==> src/rtl/fifo_ctrl_pkg.sv <==
// Shared defaults and pointer arithmetic for the fifo_ctrl slice.
// Optional feature macro used by this slice: FIFO_CTRL_ALMOST_EN.
package fifo_ctrl_pkg;

    localparam int DEF_DATA_WIDTH = 8;
    localparam int DEF_DEPTH      = 16;

    // Modulo-depth increment with an explicit wrap, so non-power-of-two depths work.
    function automatic int ptr_next(input int p, input int depth);
        return (p == depth - 1) ? 0 : p + 1;
    endfunction

endpackage

==> src/rtl/fifo_ctrl_if.sv <==
// Write stream, read stream and memory-port bundle between fifo_ctrl and its neighbours.
// The controller takes the slave modport; producer/consumer/memory side takes master.
interface fifo_ctrl_if
    import fifo_ctrl_pkg::*;
#(
    parameter int DATA_WIDTH = DEF_DATA_WIDTH,
    parameter int ADDRSIZE   = $clog2(DEF_DEPTH)
);
    logic                  in_valid;
    logic                  in_ready;
    logic [DATA_WIDTH-1:0] in_data;
    logic                  out_valid;
    logic                  out_ready;
    logic [DATA_WIDTH-1:0] out_data;
    logic                  mem_wr_en;
    logic [ADDRSIZE-1:0]   mem_wr_addr;
    logic [DATA_WIDTH-1:0] mem_wr_data;
    logic                  mem_rd_en;
    logic [ADDRSIZE-1:0]   mem_rd_addr;
    logic [DATA_WIDTH-1:0] mem_rd_data;

    modport slave (
        input  in_valid, in_data, out_ready, mem_rd_data,
        output in_ready, out_valid, out_data,
               mem_wr_en, mem_wr_addr, mem_wr_data, mem_rd_en, mem_rd_addr
    );

    modport master (
        output in_valid, in_data, out_ready, mem_rd_data,
        input  in_ready, out_valid, out_data,
               mem_wr_en, mem_wr_addr, mem_wr_data, mem_rd_en, mem_rd_addr
    );

endinterface

==> src/rtl/fifo_ctrl_wrap_ctr.sv <==
// wrap_ctr: modulo-DEPTH counter with increment and synchronous clear,
// used for both the write and read pointers of fifo_ctrl.
module wrap_ctr
    import fifo_ctrl_pkg::*;
#(
    parameter int DEPTH = DEF_DEPTH,
    parameter int W     = $clog2(DEPTH)
) (
    input  logic         clk,
    input  logic         rst_n,
    input  logic         inc,
    input  logic         clr,
    output logic [W-1:0] q
);

    logic [W-1:0] q_nxt;

    assign q_nxt = W'(ptr_next(int'(q), DEPTH));

    always_ff @(posedge clk or negedge rst_n) begin
        if (!rst_n) begin
            q <= '0;
        end else if (clr) begin
            q <= '0;
        end else if (inc) begin
            q <= q_nxt;
        end
    end

endmodule

==> src/rtl/fifo_ctrl.sv <==
// fifo_ctrl: pointer/occupancy controller in front of an external mem_mod storage array.
// Define FIFO_CTRL_ALMOST_EN to add the registered almost_full output.
module fifo_ctrl
    import fifo_ctrl_pkg::*;
#(
    parameter int DATA_WIDTH = DEF_DATA_WIDTH,
    parameter int DEPTH      = DEF_DEPTH,
    parameter int ADDRSIZE   = $clog2(DEPTH),
    parameter int CNTSIZE    = $clog2(DEPTH + 1),
    parameter int AF_LEVEL   = DEPTH - 1
) (
    input  logic               clk,
    input  logic               rst_n,
    input  logic               flush,
    fifo_ctrl_if.slave         bus,
    output logic [CNTSIZE-1:0] count
`ifdef FIFO_CTRL_ALMOST_EN
    ,
    output logic               almost_full
`endif
);

    if (DEPTH < 2) begin : g_depth_chk
        $error("fifo_ctrl: DEPTH must be at least 2");
    end
    if (AF_LEVEL > DEPTH) begin : g_af_chk
        $error("fifo_ctrl: AF_LEVEL must not exceed DEPTH");
    end

    logic [ADDRSIZE-1:0] wr_ptr;
    logic [ADDRSIZE-1:0] rd_ptr;
    logic [CNTSIZE-1:0]  next_count;
    logic                full;
    logic                empty;
    logic                push;
    logic                pop;

    assign full  = (count == CNTSIZE'(DEPTH));
    assign empty = (count == '0);

    // rst_n is folded into the handshakes so they drop the instant reset asserts.
    assign bus.in_ready  = rst_n & ~full  & ~flush;
    assign bus.out_valid = rst_n & ~empty & ~flush;

    assign push = bus.in_valid  & bus.in_ready;
    assign pop  = bus.out_valid & bus.out_ready;

    assign bus.mem_wr_en   = push;
    assign bus.mem_wr_addr = wr_ptr;
    assign bus.mem_wr_data = bus.in_data;
    assign bus.mem_rd_en   = ~empty;
    assign bus.mem_rd_addr = rd_ptr;
    assign bus.out_data    = bus.mem_rd_data;

    wrap_ctr #(.DEPTH(DEPTH), .W(ADDRSIZE)) u_wr_ptr (
        .clk   (clk),
        .rst_n (rst_n),
        .inc   (push),
        .clr   (flush),
        .q     (wr_ptr)
    );

    wrap_ctr #(.DEPTH(DEPTH), .W(ADDRSIZE)) u_rd_ptr (
        .clk   (clk),
        .rst_n (rst_n),
        .inc   (pop),
        .clr   (flush),
        .q     (rd_ptr)
    );

    always_comb begin
        next_count = count;
        if (flush) begin
            next_count = '0;
        end else if (push && !pop) begin
            next_count = count + 1'b1;
        end else if (pop && !push) begin
            next_count = count - 1'b1;
        end
    end

    always_ff @(posedge clk or negedge rst_n) begin
        if (!rst_n) begin
            count <= '0;
        end else begin
            count <= next_count;
        end
    end

`ifdef FIFO_CTRL_ALMOST_EN
    always_ff @(posedge clk or negedge rst_n) begin
        if (!rst_n) begin
            almost_full <= 1'b0;
        end else begin
            almost_full <= ~flush & (next_count >= CNTSIZE'(AF_LEVEL));
        end
    end
`endif

endmodule
==> src/flat_wrapper.sv <==
// flat-port wrapper written by rule: the top's interface ports become plain ports
module fifo_ctrl_flat import fifo_ctrl_pkg::*;
#(
    parameter int DATA_WIDTH = DEF_DATA_WIDTH,
    parameter int DEPTH      = DEF_DEPTH,
    parameter int ADDRSIZE   = $clog2(DEPTH),
    parameter int CNTSIZE    = $clog2(DEPTH + 1),
    parameter int AF_LEVEL   = DEPTH - 1
)
  (clk, rst_n, flush, count, bus_in_valid, bus_in_data, bus_out_ready, bus_mem_rd_data, bus_in_ready, bus_out_valid, bus_out_data, bus_mem_wr_en, bus_mem_wr_addr, bus_mem_wr_data, bus_mem_rd_en, bus_mem_rd_addr);
  fifo_ctrl_if #(.DATA_WIDTH(DATA_WIDTH), .ADDRSIZE(ADDRSIZE)) bus_i ();
  input  logic clk;
  input  logic rst_n;
  input  logic flush;
  output logic [CNTSIZE-1:0] count;
  input wire logic [$bits(bus_i.in_valid)-1:0] bus_in_valid;
  input wire logic [$bits(bus_i.in_data)-1:0] bus_in_data;
  input wire logic [$bits(bus_i.out_ready)-1:0] bus_out_ready;
  input wire logic [$bits(bus_i.mem_rd_data)-1:0] bus_mem_rd_data;
  output wire logic [$bits(bus_i.in_ready)-1:0] bus_in_ready;
  output wire logic [$bits(bus_i.out_valid)-1:0] bus_out_valid;
  output wire logic [$bits(bus_i.out_data)-1:0] bus_out_data;
  output wire logic [$bits(bus_i.mem_wr_en)-1:0] bus_mem_wr_en;
  output wire logic [$bits(bus_i.mem_wr_addr)-1:0] bus_mem_wr_addr;
  output wire logic [$bits(bus_i.mem_wr_data)-1:0] bus_mem_wr_data;
  output wire logic [$bits(bus_i.mem_rd_en)-1:0] bus_mem_rd_en;
  output wire logic [$bits(bus_i.mem_rd_addr)-1:0] bus_mem_rd_addr;
  assign bus_i.in_valid = bus_in_valid;
  assign bus_i.in_data = bus_in_data;
  assign bus_i.out_ready = bus_out_ready;
  assign bus_i.mem_rd_data = bus_mem_rd_data;
  assign bus_in_ready = bus_i.in_ready;
  assign bus_out_valid = bus_i.out_valid;
  assign bus_out_data = bus_i.out_data;
  assign bus_mem_wr_en = bus_i.mem_wr_en;
  assign bus_mem_wr_addr = bus_i.mem_wr_addr;
  assign bus_mem_wr_data = bus_i.mem_wr_data;
  assign bus_mem_rd_en = bus_i.mem_rd_en;
  assign bus_mem_rd_addr = bus_i.mem_rd_addr;
  fifo_ctrl #(.DATA_WIDTH(DATA_WIDTH), .DEPTH(DEPTH), .ADDRSIZE(ADDRSIZE), .CNTSIZE(CNTSIZE), .AF_LEVEL(AF_LEVEL)) u_core (.clk(clk), .rst_n(rst_n), .flush(flush), .bus(bus_i), .count(count));
endmodule
==> config.mk <==
export PLATFORM = ihp-sg13g2
export DESIGN_NAME = fifo_ctrl_flat
export DESIGN_NICKNAME = d
export VERILOG_FILES = /design/src/rtl/fifo_ctrl_pkg.sv /design/src/rtl/fifo_ctrl_if.sv /design/src/rtl/fifo_ctrl_wrap_ctr.sv /design/src/rtl/fifo_ctrl.sv /design/src/flat_wrapper.sv
export SDC_FILE = /design/constraint.sdc
export NUM_CORES = 1
export LEC_CHECK = 0
export ABC_AREA = 1
export BUFFER_PORTS_ARGS = -buffer_cell sg13g2_buf_2
export CORE_AREA = 25 25 88 91
export DETAILED_ROUTE_END_ITERATION = 8
export DIE_AREA = 0 0 113 116
export HOLD_SLACK_MARGIN = 0.02
export PLACE_DENSITY_LB_ADDON = 0.1
export SLEW_MARGIN = 20
export SYNTH_ARGS = -nofsm -noshare
export SYNTH_HDL_FRONTEND = slang
export SYNTH_SLANG_ARGS = --single-unit
==> constraint.sdc <==
create_clock -name clk -period 1 [get_ports clk]
set_input_delay 0.05 -clock clk [delete_from_list [all_inputs] [get_ports clk]]
set_output_delay 0.05 -clock clk [all_outputs]
set_load 0.02 [all_outputs]
=== Yosys cells after proc, flatten, opt, wreduce, memory -nomap -nowiden ===
Cells that the tools add are included.
Widths: inputs -> output; s select.

* Add/subtract/negate cells: 4
* Multiply operators: 0
* Divide/modulo/power cells: 0
* Order comparisons: 0
* Equality and inequality tests: 3
* Shift-type cells: 0
* Mux-type cells: 9
* Bitwise logic cells: 9
* Reduce and logical (&&, ||, !) cells: 8

{| class="wikitable"
|+ Operators by type and width
! kind !! count
|-
| $mux 4 || 6
|-
| $mux 5 || 3
|-
| $add 4x1->4 const B || 2
|-
| $eq 4x1->1 const B || 2
|-
| $and 1x1->1 || 6
|-
| $add 5x1->5 const B || 1
|-
| $eq 5x5->1 const B || 1
|-
| $logic_not 5->1 || 1
|-
| $sub 5x1->5 const B || 1
|-
| $reduce_bool 2->1 || 2
|-
| $not 1->1 || 3
|-
| $reduce_bool 3->1 || 1
|-
| $logic_and 1x1->1 || 2
|-
| $logic_not 1->1 || 2
|}

* Flip-flop bits (word level): 13
* Latch bits: 0
* RAM bits: 0
* Bits in read-only memories: 0
* Bits of input ports: 21
* Word-level logic and storage cells: 36
* Memories kept: 0

=== Depth between registers and ports, before layout ===
Gate-level depths: netlist of the first run.

* Depth after elaboration: 10
* Depth in mapped cells: 13
* Depth with buffers taken out: 13

=== Cells and area by module ===
Synthesis of the first run repeated with hierarchy kept, for this count alone.

* Cells, all modules: 121
* Area, all modules: 1556.8 um2

{| class="wikitable"
|+ By module, submodules not included
! module !! instances !! cells an instance !! area an instance (um2) !! sequential area each (um2)
|-
| fifo_ctrl || 1 || 79 || 852.8 || 244.9
|-
| wrap_ctr || 2 || 21 || 352.0 || 196.0
|}

=== Worst setup path after synthesis of the first run ===
No wires, ideal clock.

* Path type: register -> register
* Start: register u_core.count[2]
* End: register u_core.count[4]
* Data arrival time: 1.275 ns
* Data required time: 0.880 ns
* Setup slack: -0.395 ns
* Stages on the path, launching flop included: 14
* Path buffers: 1
* Clock period less this slack: 1.395 ns
* Cells stage by stage: dfrbpq_1 -> nor2_2 -> nand3_1 -> nand3_1 -> buf_2 -> nand2_2 -> xnor2_1 -> nor2_1 -> nand2_1 -> nand2_2 -> nand2_2 -> nand2_2 -> nand2_2 -> nor2b_1

* Word-level cells in the longest chain between the ends: 9

{| class="wikitable"
|+ Ends and longest elaborated chain
! what !! line !! source
|-
| start, declared || fifo_ctrl.sv:16 || <nowiki>output logic [CNTSIZE-1:0] count</nowiki>
|-
| start signal, assigned || fifo_ctrl.sv:86 || <nowiki>count <= next_count;</nowiki>
|-
| $logic_not 5->1 * || fifo_ctrl.sv:39 || <nowiki>assign empty = (count == '0);</nowiki>
|-
| $not 1->1 * || n/a ||
|-
| named net bus_mem_rd_en || flat_wrapper.sv:26 || <nowiki>output wire logic [$bits(bus_i.mem_rd_en)-1:0] bus_mem_rd_en;</nowiki>
|-
| $and 1x1->1 * (2 in series) || fifo_ctrl.sv:43 || <nowiki>assign bus.out_valid = rst_n & ~empty & ~flush;</nowiki>
|-
| $and 1x1->1 * || fifo_ctrl.sv:46 || <nowiki>assign pop = bus.out_valid & bus.out_ready;</nowiki>
|-
| $logic_not 1->1 || fifo_ctrl.sv:75 || <nowiki>end else if (push && !pop) begin</nowiki>
|-
| $logic_and 1x1->1 || fifo_ctrl.sv:75 ||
|-
| $mux 5 || fifo_ctrl.sv:75 ||
|-
| $mux 5 || fifo_ctrl.sv:73 || <nowiki>if (flush) begin</nowiki>
|}

Mark *: on every way through the listed nets, which the timed path passes. The rest lies on a longest branch. The select of a mux whose other input is x is not followed.
A chain may end at the register's enable or synchronous reset.

=== Final worst setup path of the first run ===
* Start: register u_core.count[3]
* End: register u_core.count[4]

* Word-level cells in the longest chain between the ends: 9

{| class="wikitable"
|+ Ends and longest elaborated chain
! what !! line
|-
| $logic_not 5->1 || fifo_ctrl.sv:39
|-
| $not 1->1 || fifo_ctrl.sv:43
|-
| $and 1x1->1 (2 in series) || fifo_ctrl.sv:43
|-
| $and 1x1->1 || fifo_ctrl.sv:46
|-
| $logic_not 1->1 || fifo_ctrl.sv:75
|-
| $logic_and 1x1->1 || fifo_ctrl.sv:75
|-
| $mux 5 || fifo_ctrl.sv:75
|-
| $mux 5 || fifo_ctrl.sv:73
|}

Parallel ways exist; a longest one is shown, timed or not. The select of a mux whose other input is x is not followed.

==> results of run 1 <==
cells by family after synthesis:
logic type                count (synthesis)  share of synthesized area [%]
AOI/OAI and AO/OA                        12                          7.985
xor gates and xnor gates                  2                          1.966
buffers and inverters                    31                          14.86
DFF                                      13                          43.12
and+or+nand+nor                          54                          32.06
path summary, 6_finish.rpt:
kind	to	start	slack, ps	depth (start not counted)
max reg2reg	u_core.count[4]$_DFFE_PN0P_	u_core.count[3]$_DFFE_PN0P_	-210	12
min reg2reg	u_core.u_wr_ptr.q[3]$_DFFE_PN0P_	u_core.u_wr_ptr.q[3]$_DFFE_PN0P_	300	1
max	u_core.count[4]$_DFFE_PN0P_	u_core.count[3]$_DFFE_PN0P_	-210	12
min	bus_mem_wr_data[3]	bus_in_data[3]	100	0
min in group asynchronous	u_core.count[4]$_DFFE_PN0P_	rst_n	210	2
max in group asynchronous	u_core.u_rd_ptr.q[2]$_DFFE_PN0P_	rst_n	460	3
layout make-up:
| cell class | count | area (um^2) | area share [%] |
|---|---|---|---|
| repair buffers | 60 | 509.8 | 25.71 |
| multi-input cells | 68 | 714.9 | 36.05 |
| clock inverters | 1 | 5.443 | 0.2745 |
| flip-flops and latches | 13 | 645.9 | 32.57 |
| clock buffers | 3 | 27.22 | 1.372 |
| inverters | 13 | 79.83 | 4.026 |
layer usage:
| metal | GRT usage, % | vias up |
|---|---|---|
| Metal5 | 0 | - |
| Metal4 | 0.1055 | 0 |
| Metal3 | 5.627 | 22 |
| Metal2 | 10.02 | 323 |
| Metal1 | - | 441 |
cell usage in the layout (no fill, tap or decap):
master    count
buf_1        35
buf_2        26
nand2_2      13
inv_1         9
nor2_2        8
dfrbpq_1      8
nand3_1       7
nor3_2        5
inv_2         5
nor2_1        5
nand2_1       5
o21ai_1       5
dfrbpq_2      5
a21oi_2       3
a21oi_1       3
nor2b_1       3
nor2b_2       2
and2_1        2
xnor2_1       2
nor3_1        2
buf_8         2
a21o_1        1
nand3b_1      1
nand2b_1      1
stage by stage:
| stage | setup TNS (ps) | std cells | area [um^2] |
|---|---|---|---|
| 6_report | -1298 | 158 | 1983 |
| 5_1_grt | -2718 | 158 | 1983 |
| 4_1_cts | -1563 | 158 | 1916 |
| 3_5_place_dp | -1461 | 146 | 1758 |
| 3_3_place_gp | -1152 | 146 | 1758 |
| 2_1_floorplan | -1616 | 112 | 1491 |
cells in the mapped netlist:
master | n | area [um^2]
nor2b_2 | 2 | 25.40
o21ai_1 | 5 | 45.36
nand3b_1 | 1 | 12.70
nor3_1 | 7 | 63.50
nand2b_1 | 1 | 9.072
and2_1 | 2 | 18.14
nand2_1 | 12 | 87.09
buf_8 | 1 | 23.59
a21oi_2 | 1 | 14.52
nor2_2 | 2 | 21.77
a21o_1 | 1 | 12.70
buf_2 | 1 | 9.072
inv_1 | 13 | 70.76
dfrbpq_1 | 13 | 636.9
nor2b_1 | 3 | 27.22
buf_1 | 16 | 116.1
a21oi_1 | 5 | 45.36
nand2_2 | 6 | 65.32
xnor2_1 | 2 | 29.03
nor2_1 | 11 | 79.83
nand3_1 | 7 | 63.50
power by group through the flow:
stage / clock network (W) / registers [W] / logic (W)
2_1_floorplan: 0 / 0.000904 / 0.000304
6_report: 0.000179 / 0.000833 / 0.000589
4_1_cts: 0.000195 / 0.000833 / 0.000587
3_3_place_gp: 0 / 0.000846 / 0.000556
5_1_grt: 0.000218 / 0.000837 / 0.000664
3_5_place_dp: 0 / 0.000852 / 0.000557
flip-flops by register name (all words and copies together) (netlist names):
| register | cells |
|---|---|
| u_core.count | 5 |
| u_core.u_rd_ptr.q | 4 |
| u_core.u_wr_ptr.q | 4 |
what timing repair did:
item / in CTS / in global routing
setup buffers: 13 / 2
endpoints found under the setup margin: 11 / 14
pin swaps: 11 / 11
resized for setup: 14 / 16
endpoints found under the hold margin: 0 / 0
worst max-delay path, stage by stage, from the launching register on:
cell and delay (ps):
dfrbpq_2 220, nor2_2 40, nand3_1 50, nand3_1 170, a21oi_1 160, a21oi_2 80, nor2_2 80, nand2_1 70
nand2_2 50, nand2_2 50, nand2_2 30, nand2_2 40, nor2b_1 50
==> metrics.csv, run 1 <==
stage,metric,value,unit
clock_tree,CTS Buf Count,3,
clock_tree,Clock Tree Root,buf_2,
synth,Ys Warns,1,
sta,worst setup slack after layout,-206.7,ps
setup_path,CP Capture Type,register,
global_routing,initial antenna violation count,0,
detailed_routing,drt pass-1 iters,4,
clock_tree,hold buffer count at CTS,0,
sta,Layout Skew,4.695,ps
outcome,failing checks,negative setup slack,
place,GPL Wtd Cong,0.4788,
power_and_ir_drop,clock network power share,11.2,%
layout,area delta synth->final,34.28,%
place,DP HPWL,2.794,mm
setup_path,startpoint types,register,
layout,Nets,180,
global_routing,vias in the first global route,797,
sta,Pins Over Slew Limit,0,
synth,synthesized area,1477,um^2
hold_path,Hold Crit Class,in2out,
floorplan,DIE WIDTH,113,um
clock_tree,Worst-Skew Late Latency,180,ps
place,IO Port Bufs,21,
sta,final count of negative-setup-slack endpoints,11,
synth,Post-Synthesis Cells,112,
clock_tree,# H-tree levels,1,
power_and_ir_drop,P_sw,0.0004872,W
floorplan,Tap Count,0,
synth,Synth cell types,21,
synth,register area share after synthesis,43.12,%
sta,Final Hold Fails,0,
detailed_routing,DR WL Metal3,1.391,mm
floorplan,core area,4010,um^2
global_routing,first-pass GRT wire length,5.400,mm
synth,syn nets,133,
global_routing,total grt overflow,0,
sta,Worst Tran Pin Value,257.3,ps
clock_tree,"CTS clk-pin slew, worst paths",80,ps
power_and_ir_drop,leakage power total,133.3,nW
clock_tree,CTS tree,done,
detailed_routing,final wirelength,3.474,mm
detailed_routing,DRC,0,
floorplan,die area,13110,um^2
run,max_cap viols,0,
clock_tree,CTS sink count,13,
global_routing,total track usage,3.828,%
sta,worst rel slew slack,89.74,%
power_and_ir_drop,Max VDD drop,4874,uV
sta,Tmin final,1207,ps
layout,Finished Core Util,49.46,%
sta,max-fanout violation count,0,
global_routing,largest net degree at the start of global routing,9,
layout,antenna cells,0,
outcome,status,finished with violations,
setup_path,"Data arrival, critical path",1270,ps
power_and_ir_drop,overall power,0.001601,W
detailed_routing,Avg WL per Cell,21.99,um
sta,FMAX,0.8287,GHz
floorplan,initial core utilization,36.83,%
sta,RSZ-0062 raised after global routing,true,
floorplan,row count,17,
setup_path,Worst Path Required,1070,ps
power_and_ir_drop,Int Pwr,0.001114,W
sta,Final period util,120.7,%
sta,Hold WS,100.0,ps
detailed_routing,First DRT Iteration DRCs,56,
clock_tree,CTS Buffer Depth,2,
synth,Seq cells post-synth,13,
setup_path,Critical Setup Path Class,reg2reg,
floorplan,die span in y,116,um
detailed_routing,Final ANT Viol Nets,0,
detailed_routing,DR vias,786,
floorplan,I/O Pins,54,
detailed_routing,Metal4 WL,111,um
power_and_ir_drop,Logic pwr share,36.8,%
setup_path,CP max FO,5,
power_and_ir_drop,Seq pwr share,52.0,%
layout,filler cell count,260,
detailed_routing,DR vias/cell,4.975,
synth,syn avg cell area,13.19,um^2
layout,fraction of layout cells with a size suffix above 1,43.67,%
detailed_routing,top routing layer in use,Metal4,
power_and_ir_drop,Switching Share,30.42,%
place,dpl ws,-221.2,ps
detailed_routing,routed length on Metal2,1.972,mm
power_and_ir_drop,pwr dens,807.5,nW/um^2
Power figures use the tool's default switching activity.
==> run 2: changes to the inputs <==
PLACE_DENSITY = 0.68   (was default)
PLACE_DENSITY_LB_ADDON = default   (was 0.1)
==> run 2 against run 1 <==
Effect of this change: the run still ends with negative setup slack unresolved; count of clock-buffer cells in the layout unchanged; worst setup slack worse by 130 ps; maximum frequency fell by 9.8%; combinational power is 16% higher; register-to-register slack worse by 130 ps; cell area increased by 6.0%; largest cell class unchanged.
==> metrics.csv, run 2 (synthesis gave the netlist of run 1 again) <==
stage,metric,value,unit
outcome,status,finished with violations,
outcome,failing checks,negative setup slack,
detailed_routing,DR vias/cell,5.309,
sta,worst setup slack after layout,-338.1,ps
layout,fraction of layout cells with a size suffix above 1,47.53,%
floorplan,row count,17,
layout,Finished Cell Area,2103,um^2
layout,area delta synth->final,42.38,%
floorplan,initial core utilization,36.83,%
detailed_routing,drt pass-1 iters,4,
clock_tree,CTS tree,done,
layout,max FFs per register,5,
run,max_cap viols,0,
layout,multi-input gate area in the final layout,720.3,um^2
sta,Final Hold Fails,0,
global_routing,vias in the first global route,797,
clock_tree,"CTS clk-pin slew, worst paths",80,ps
floorplan,Tap Count,0,
sta,RSZ-0062 raised after global routing,true,
sta,worst rel slew slack,90.29,%
sta,Pins Over Slew Limit,0,
global_routing,total grt overflow,0,
place,Post-DP Area,1736,um^2
clock_tree,CTS Buf Count,3,
layout,Top Registers,"u_core.count (5), u_core.u_rd_ptr.q (4), u_core.u_wr_ptr.q (4)",
layout,most frequent cells in the layout,"buf_1, buf_2, nand2_2",
clock_tree,Worst-Skew Late Latency,180,ps
setup_path,Critical Setup Path Class,reg2reg,
hold_path,Hold Crit Class,in2out,
global_routing,largest net degree at the start of global routing,9,
sta,FMAX,0.7473,GHz
place,DP HPWL,2.943,mm
layout,largest register by flop count,u_core.count,
setup_path,Crit path buffers/inverters,2,
layout,Finished Core Util,52.44,%
clock_tree,CTS Buffer Depth,2,
detailed_routing,final wirelength,4.038,mm
sta,Tmin final,1338,ps
power_and_ir_drop,leakage power total,132.3,nW
place,IO Port Bufs,21,
floorplan,die span in y,116,um
sta,max-fanout violation count,0,
layout,"most common cell after layout, fill and taps aside",buf_1,
setup_path,Worst Path Required,1070,ps
layout,Nets,184,
floorplan,I/O Pins,54,
sta,Hold WS,100.0,ps
place,GPL Wtd Cong,0.4914,
floorplan,DIE WIDTH,113,um
clock_tree,# H-tree levels,1,
power_and_ir_drop,Max VDD drop,5959,uV
detailed_routing,DRC,0,
detailed_routing,DR vias,860,
detailed_routing,First DRT Iteration DRCs,58,
setup_path,CP max FO,4,
clock_tree,Clock Tree Root,buf_2,
layout,antenna cells,0,
setup_path,CP top delay family,simple AND/OR/NAND/NOR gates,
global_routing,initial antenna violation count,0,
sta,final count of negative-setup-slack endpoints,15,
setup_path,"Slowest-stage cell, CP",dfrbpq_2,
setup_path,startpoint types,register,
sta,Final period util,133.8,%
setup_path,cells along the critical path,nor2_2 > nand3_1 > nand3_1 > buf_2 > nand2_2 > buf_1 > nor2_2 > nand2_2 > nand2_2 > nand2_2 > nand2_2 > nand2_2 > nor2b_1,
setup_path,"Data arrival, critical path",1410,ps
floorplan,die area,13110,um^2
setup_path,CP Capture Type,register,
sta,Worst Tran Pin Value,243.4,ps
sta,Layout Skew,1.350,ps
layout,storage element area,645.9,um^2
detailed_routing,Final ANT Viol Nets,0,
global_routing,total track usage,4.157,%
power_and_ir_drop,pwr dens,807.6,nW/um^2
detailed_routing,Avg WL per Cell,24.93,um
global_routing,first-pass GRT wire length,5.659,mm
clock_tree,CTS sink count,13,
layout,filler cell count,240,
setup_path,max incr delay on CP,210,ps
setup_path,"most used cell, CP",nand2_2,
floorplan,core area,4010,um^2
==> run 2: cell count changes in the layout (fill, tap and decap cells not counted) <==
cell and delta:
nor2_2 -1, inv_2 +1, buf_8 +5, nor2b_2 +1
inv_1 -1, a21oi_1 -1, buf_2 +1, a21oi_2 +1
nor2b_1 -1, nor2_1 +1, buf_1 -2
==> run 2: power breakdown <==
group	total (W)	internal [W]	switching [W]
clock	0.000184	0.0000638	0.000121
sequential	0.000829	0.000802	0.0000268
combinational	0.000685	0.000297	0.000388
total	0.00170	0.00116	0.000535
==> run 2: routing by layer <==
metal / wire (um) / vias to the layer above / global-route usage [%]
Metal1: - / 449 / -
Metal3: 1571 / 48 / 6.075
Metal5: 0 / - / 0
Metal4: 305 / 0 / 0.3165
Metal2: 2161 / 363 / 10.72
==> run 2: what timing repair did <==
action                     CTS  global route
pin swaps                   10             7
gates resized for setup     25            14
setup endpoints to repair   12            16
setup buffers               16             9
hold buffers                 0             0
==> run 2: area by class of cell <==
type	count	share of cell area, %
clock buffers	3	1.294
clock inverters	1	0.2588
inverters	13	3.883
multi-input cells	68	34.25
flip-flops and latches	13	30.72
repair buffers	64	29.59
==> run 2: final timing paths <==
kind                                                  start                          endpoint  slack, ps  cells past startpoint
max in group asynchronous                             rst_n  u_core.u_wr_ptr.q[2]$_DFFE_PN0P_        480                      3
max reg2reg                     u_core.count[3]$_DFFE_PN0P_       u_core.count[4]$_DFFE_PN0P_       -340                     13
min reg2reg                u_core.u_wr_ptr.q[3]$_DFFE_PN0P_  u_core.u_wr_ptr.q[3]$_DFFE_PN0P_        300                      1
min in group asynchronous                             rst_n  u_core.u_rd_ptr.q[0]$_DFFE_PN0P_        210                      2
max                             u_core.count[3]$_DFFE_PN0P_       u_core.count[4]$_DFFE_PN0P_       -340                     13
min                                      bus_mem_rd_data[0]                   bus_out_data[0]        100                      0
==> run 2: worst register-to-register path, delay by kind of cell (launching register included) <==
family | cells | stage delay, ps
buffers and inverters | 2 | 220
DFF | 1 | 210
and+or+nand+nor | 11 | 810
==> run 2: metrics by stage <==
step / power (W) / instances / setup TNS (ps) / setup WS (ps)
floorplan: 0.001208 / 112 / -1616 / -349.9
global placement: 0.001387 / 142 / -1084 / -203.4
detailed placement: 0.001405 / 142 / -1777 / -268.5
CTS: 0.001643 / 158 / -1989 / -275.2
global route: 0.001793 / 162 / -4341 / -433.5
finish: 0.001698 / 162 / -3268 / -338.1
==> run 3: changes to the inputs <==
CTS_BUF_LIST = sg13g2_buf_8   (was default)
==> run 3 against run 2 <==
Effect of this change: the run still ends with negative setup slack unresolved; sequential share of layout area grew 0.96 points; largest cell class unchanged; worst setup slack gained 9.9 ps; highest routed layer unchanged; core utilization shrank 1.6 points.
==> metrics.csv, run 3 (synthesis gave the netlist of run 1 again) <==
stage,metric,value,unit
power_and_ir_drop,Logic pwr share,34.8,%
floorplan,die span in y,116,um
global_routing,total grt overflow,0,
clock_tree,CTS Buffer Depth,2,
global_routing,initial antenna violation count,0,
detailed_routing,final wirelength,3.826,mm
clock_tree,"CTS clk-pin slew, worst paths",30,ps
hold_path,min-delay src,bus_mem_rd_data[0],
clock_tree,CTS sink count,13,
sta,worst setup slack after layout,-328.2,ps
sta,FMAX,0.7529,GHz
floorplan,initial core utilization,36.83,%
place,Post-DP Area,1736,um^2
floorplan,Tap Count,0,
setup_path,crit path launch,u_core.count[3]$_DFFE_PN0P_,
setup_path,"Data arrival, critical path",1330,ps
run,max_cap viols,0,
layout,most frequent cells in the layout,"buf_1, buf_2, nand2_2",
sta,RSZ-0062 raised after global routing,true,
power_and_ir_drop,Max VDD drop,7281,uV
sta,Layout Skew,0.7068,ps
place,IO Port Bufs,21,
layout,Top Registers,"u_core.count (5), u_core.u_rd_ptr.q (4), u_core.u_wr_ptr.q (4)",
layout,largest register by flop count,u_core.count,
power_and_ir_drop,pwr dens,903.3,nW/um^2
sta,Final Hold Fails,0,
detailed_routing,DR vias/cell,5.185,
detailed_routing,Avg WL per Cell,24.37,um
power_and_ir_drop,Switching Share,28.96,%
detailed_routing,Final ANT Viol Nets,0,
floorplan,DIE WIDTH,113,um
sta,max-fanout violation count,0,
sta,Final period util,132.8,%
power_and_ir_drop,Int Pwr,0.001308,W
detailed_routing,DR WL Metal3,1.520,mm
global_routing,Metal2 GRT Util,10.62,%
clock_tree,CTS tree,done,
layout,max FFs per register,5,
power_and_ir_drop,P_sw,0.0005335,W
power_and_ir_drop,leakage power total,136.3,nW
global_routing,Top Usage Layer GRT,Metal2,
detailed_routing,routed length on Metal2,2.111,mm
clock_tree,Clock Tree Root,buf_8,
global_routing,vias in the first global route,801,
detailed_routing,DR vias,814,
layout,Finished Core Util,50.86,%
hold_path,Hold Crit Class,in2out,
sta,worst rel slew slack,90.01,%
detailed_routing,drt pass-1 iters,4,
detailed_routing,First DRT Iteration DRCs,44,
setup_path,Critical R2R Launch,u_core.count[3]$_DFFE_PN0P_,
power_and_ir_drop,clock network power share,19.6,%
sta,final count of negative-setup-slack endpoints,12,
clock_tree,CTS Buf Count,3,
setup_path,Worst Path Required,1000,ps
layout,Nets,179,
detailed_routing,Metal4 WL,195,um
sta,setup tns final,-2242,ps
clock_tree,Worst-Skew Late Latency,130,ps
place,placed cells,142,
layout,area delta synth->final,38.08,%
place,GPL Wtd Cong,0.4914,
global_routing,largest net degree at the start of global routing,9,
floorplan,I/O Pins,54,
layout,Non-Filler Instances,157,
global_routing,Metal3 Use GR,6.159,%
setup_path,Critical Setup Path Class,reg2reg,
layout,"most common cell after layout, fill and taps aside",buf_1,
global_routing,GR Util Metal4,0.07032,%
setup_path,CP Capture Type,register,
setup_path,CP max FO,5,
setup_path,startpoint types,register,
detailed_routing,DRC,0,
place,DP HPWL,2.943,mm
place,dpl ws,-268.5,ps
sta,Worst Tran Pin Value,250.6,ps
outcome,failing checks,negative setup slack,
layout,antenna cells,0,
sta,Pins Over Slew Limit,0,
global_routing,total track usage,4.102,%
clock_tree,# H-tree levels,1,
outcome,status,finished with violations,
floorplan,die area,13110,um^2
sta,Tmin final,1328,ps
setup_path,flop2flop setup slack,-330,ps
floorplan,row count,17,
floorplan,core area,4010,um^2
power_and_ir_drop,Seq pwr share,45.6,%
layout,Finished Cell Area,2039,um^2
layout,fraction of layout cells with a size suffix above 1,44.59,%
global_routing,first-pass GRT wire length,5.594,mm
run 3: final cells by class:
| class | count | area, um^2 |
|---|---|---|
| clock buffers | 3 | 70.76 |
| clock inverters | 1 | 5.443 |
| fillers | 241 | 1970 |
| inverters | 13 | 81.65 |
| multi-input cells | 68 | 696.7 |
| flip-flops and latches | 13 | 645.9 |
| repair buffers | 59 | 538.9 |
run 3: what timing repair did:
| action | 4_1_cts | 5_1_grt |
|---|---|---|
| pin swaps | 8 | 6 |
| gates resized for setup | 24 | 7 |
| hold buffers | 0 | 0 |
| setup buffers | 16 | 4 |
| setup endpoints to repair | 12 | 14 |
run 3: through the flow:
stage | hold slack [ps] | total power, W
finish | 100.0 | 0.001842
detailed placement | 100.1 | 0.001405
floorplan | 147.0 | 0.001208
global route | 100.1 | 0.001939
global placement | 100.1 | 0.001387
CTS | 100.1 | 0.001835
run 3: layer usage:
layer / part of all wire, % / vias to the layer above
Metal5: 0 / -
Metal2: 55 / 341
Metal4: 5.1 / 0
Metal3: 40 / 34
Metal1: - / 439
run 3: worst max-delay path: stages (launching register included):
cell	delay, ps
dfrbpq_2	180
nor2_2	80
nand3_1	130
nand3_1	150
nand3_1	160
a21oi_2	130
buf_2	110
a21oi_2	50
xnor2_1	90
nand2_1	70
o21ai_1	50
run 3: worst paths after layout:
kind | end | depth (start not counted)
max in group asynchronous | u_core.count[1]$_DFFE_PN0P_ | 3
min in group asynchronous | u_core.u_rd_ptr.q[0]$_DFFE_PN0P_ | 2
worst max register to register | u_core.count[3]$_DFFE_PN0P_ | 10
worst min register to register | u_core.u_wr_ptr.q[3]$_DFFE_PN0P_ | 1
worst min-delay path | bus_out_data[0] | 0
worst max-delay path | u_core.count[3]$_DFFE_PN0P_ | 10
run 3: power by group through the flow:
stage,combinational (W),clock (W),sequential [W]
floorplan,0.000304,0,0.000904
finish,0.000640,0.000361,0.000841
global route,0.000699,0.000396,0.000844
global placement,0.000543,0,0.000844
CTS,0.000628,0.000366,0.000841
detailed placement,0.000557,0,0.000848
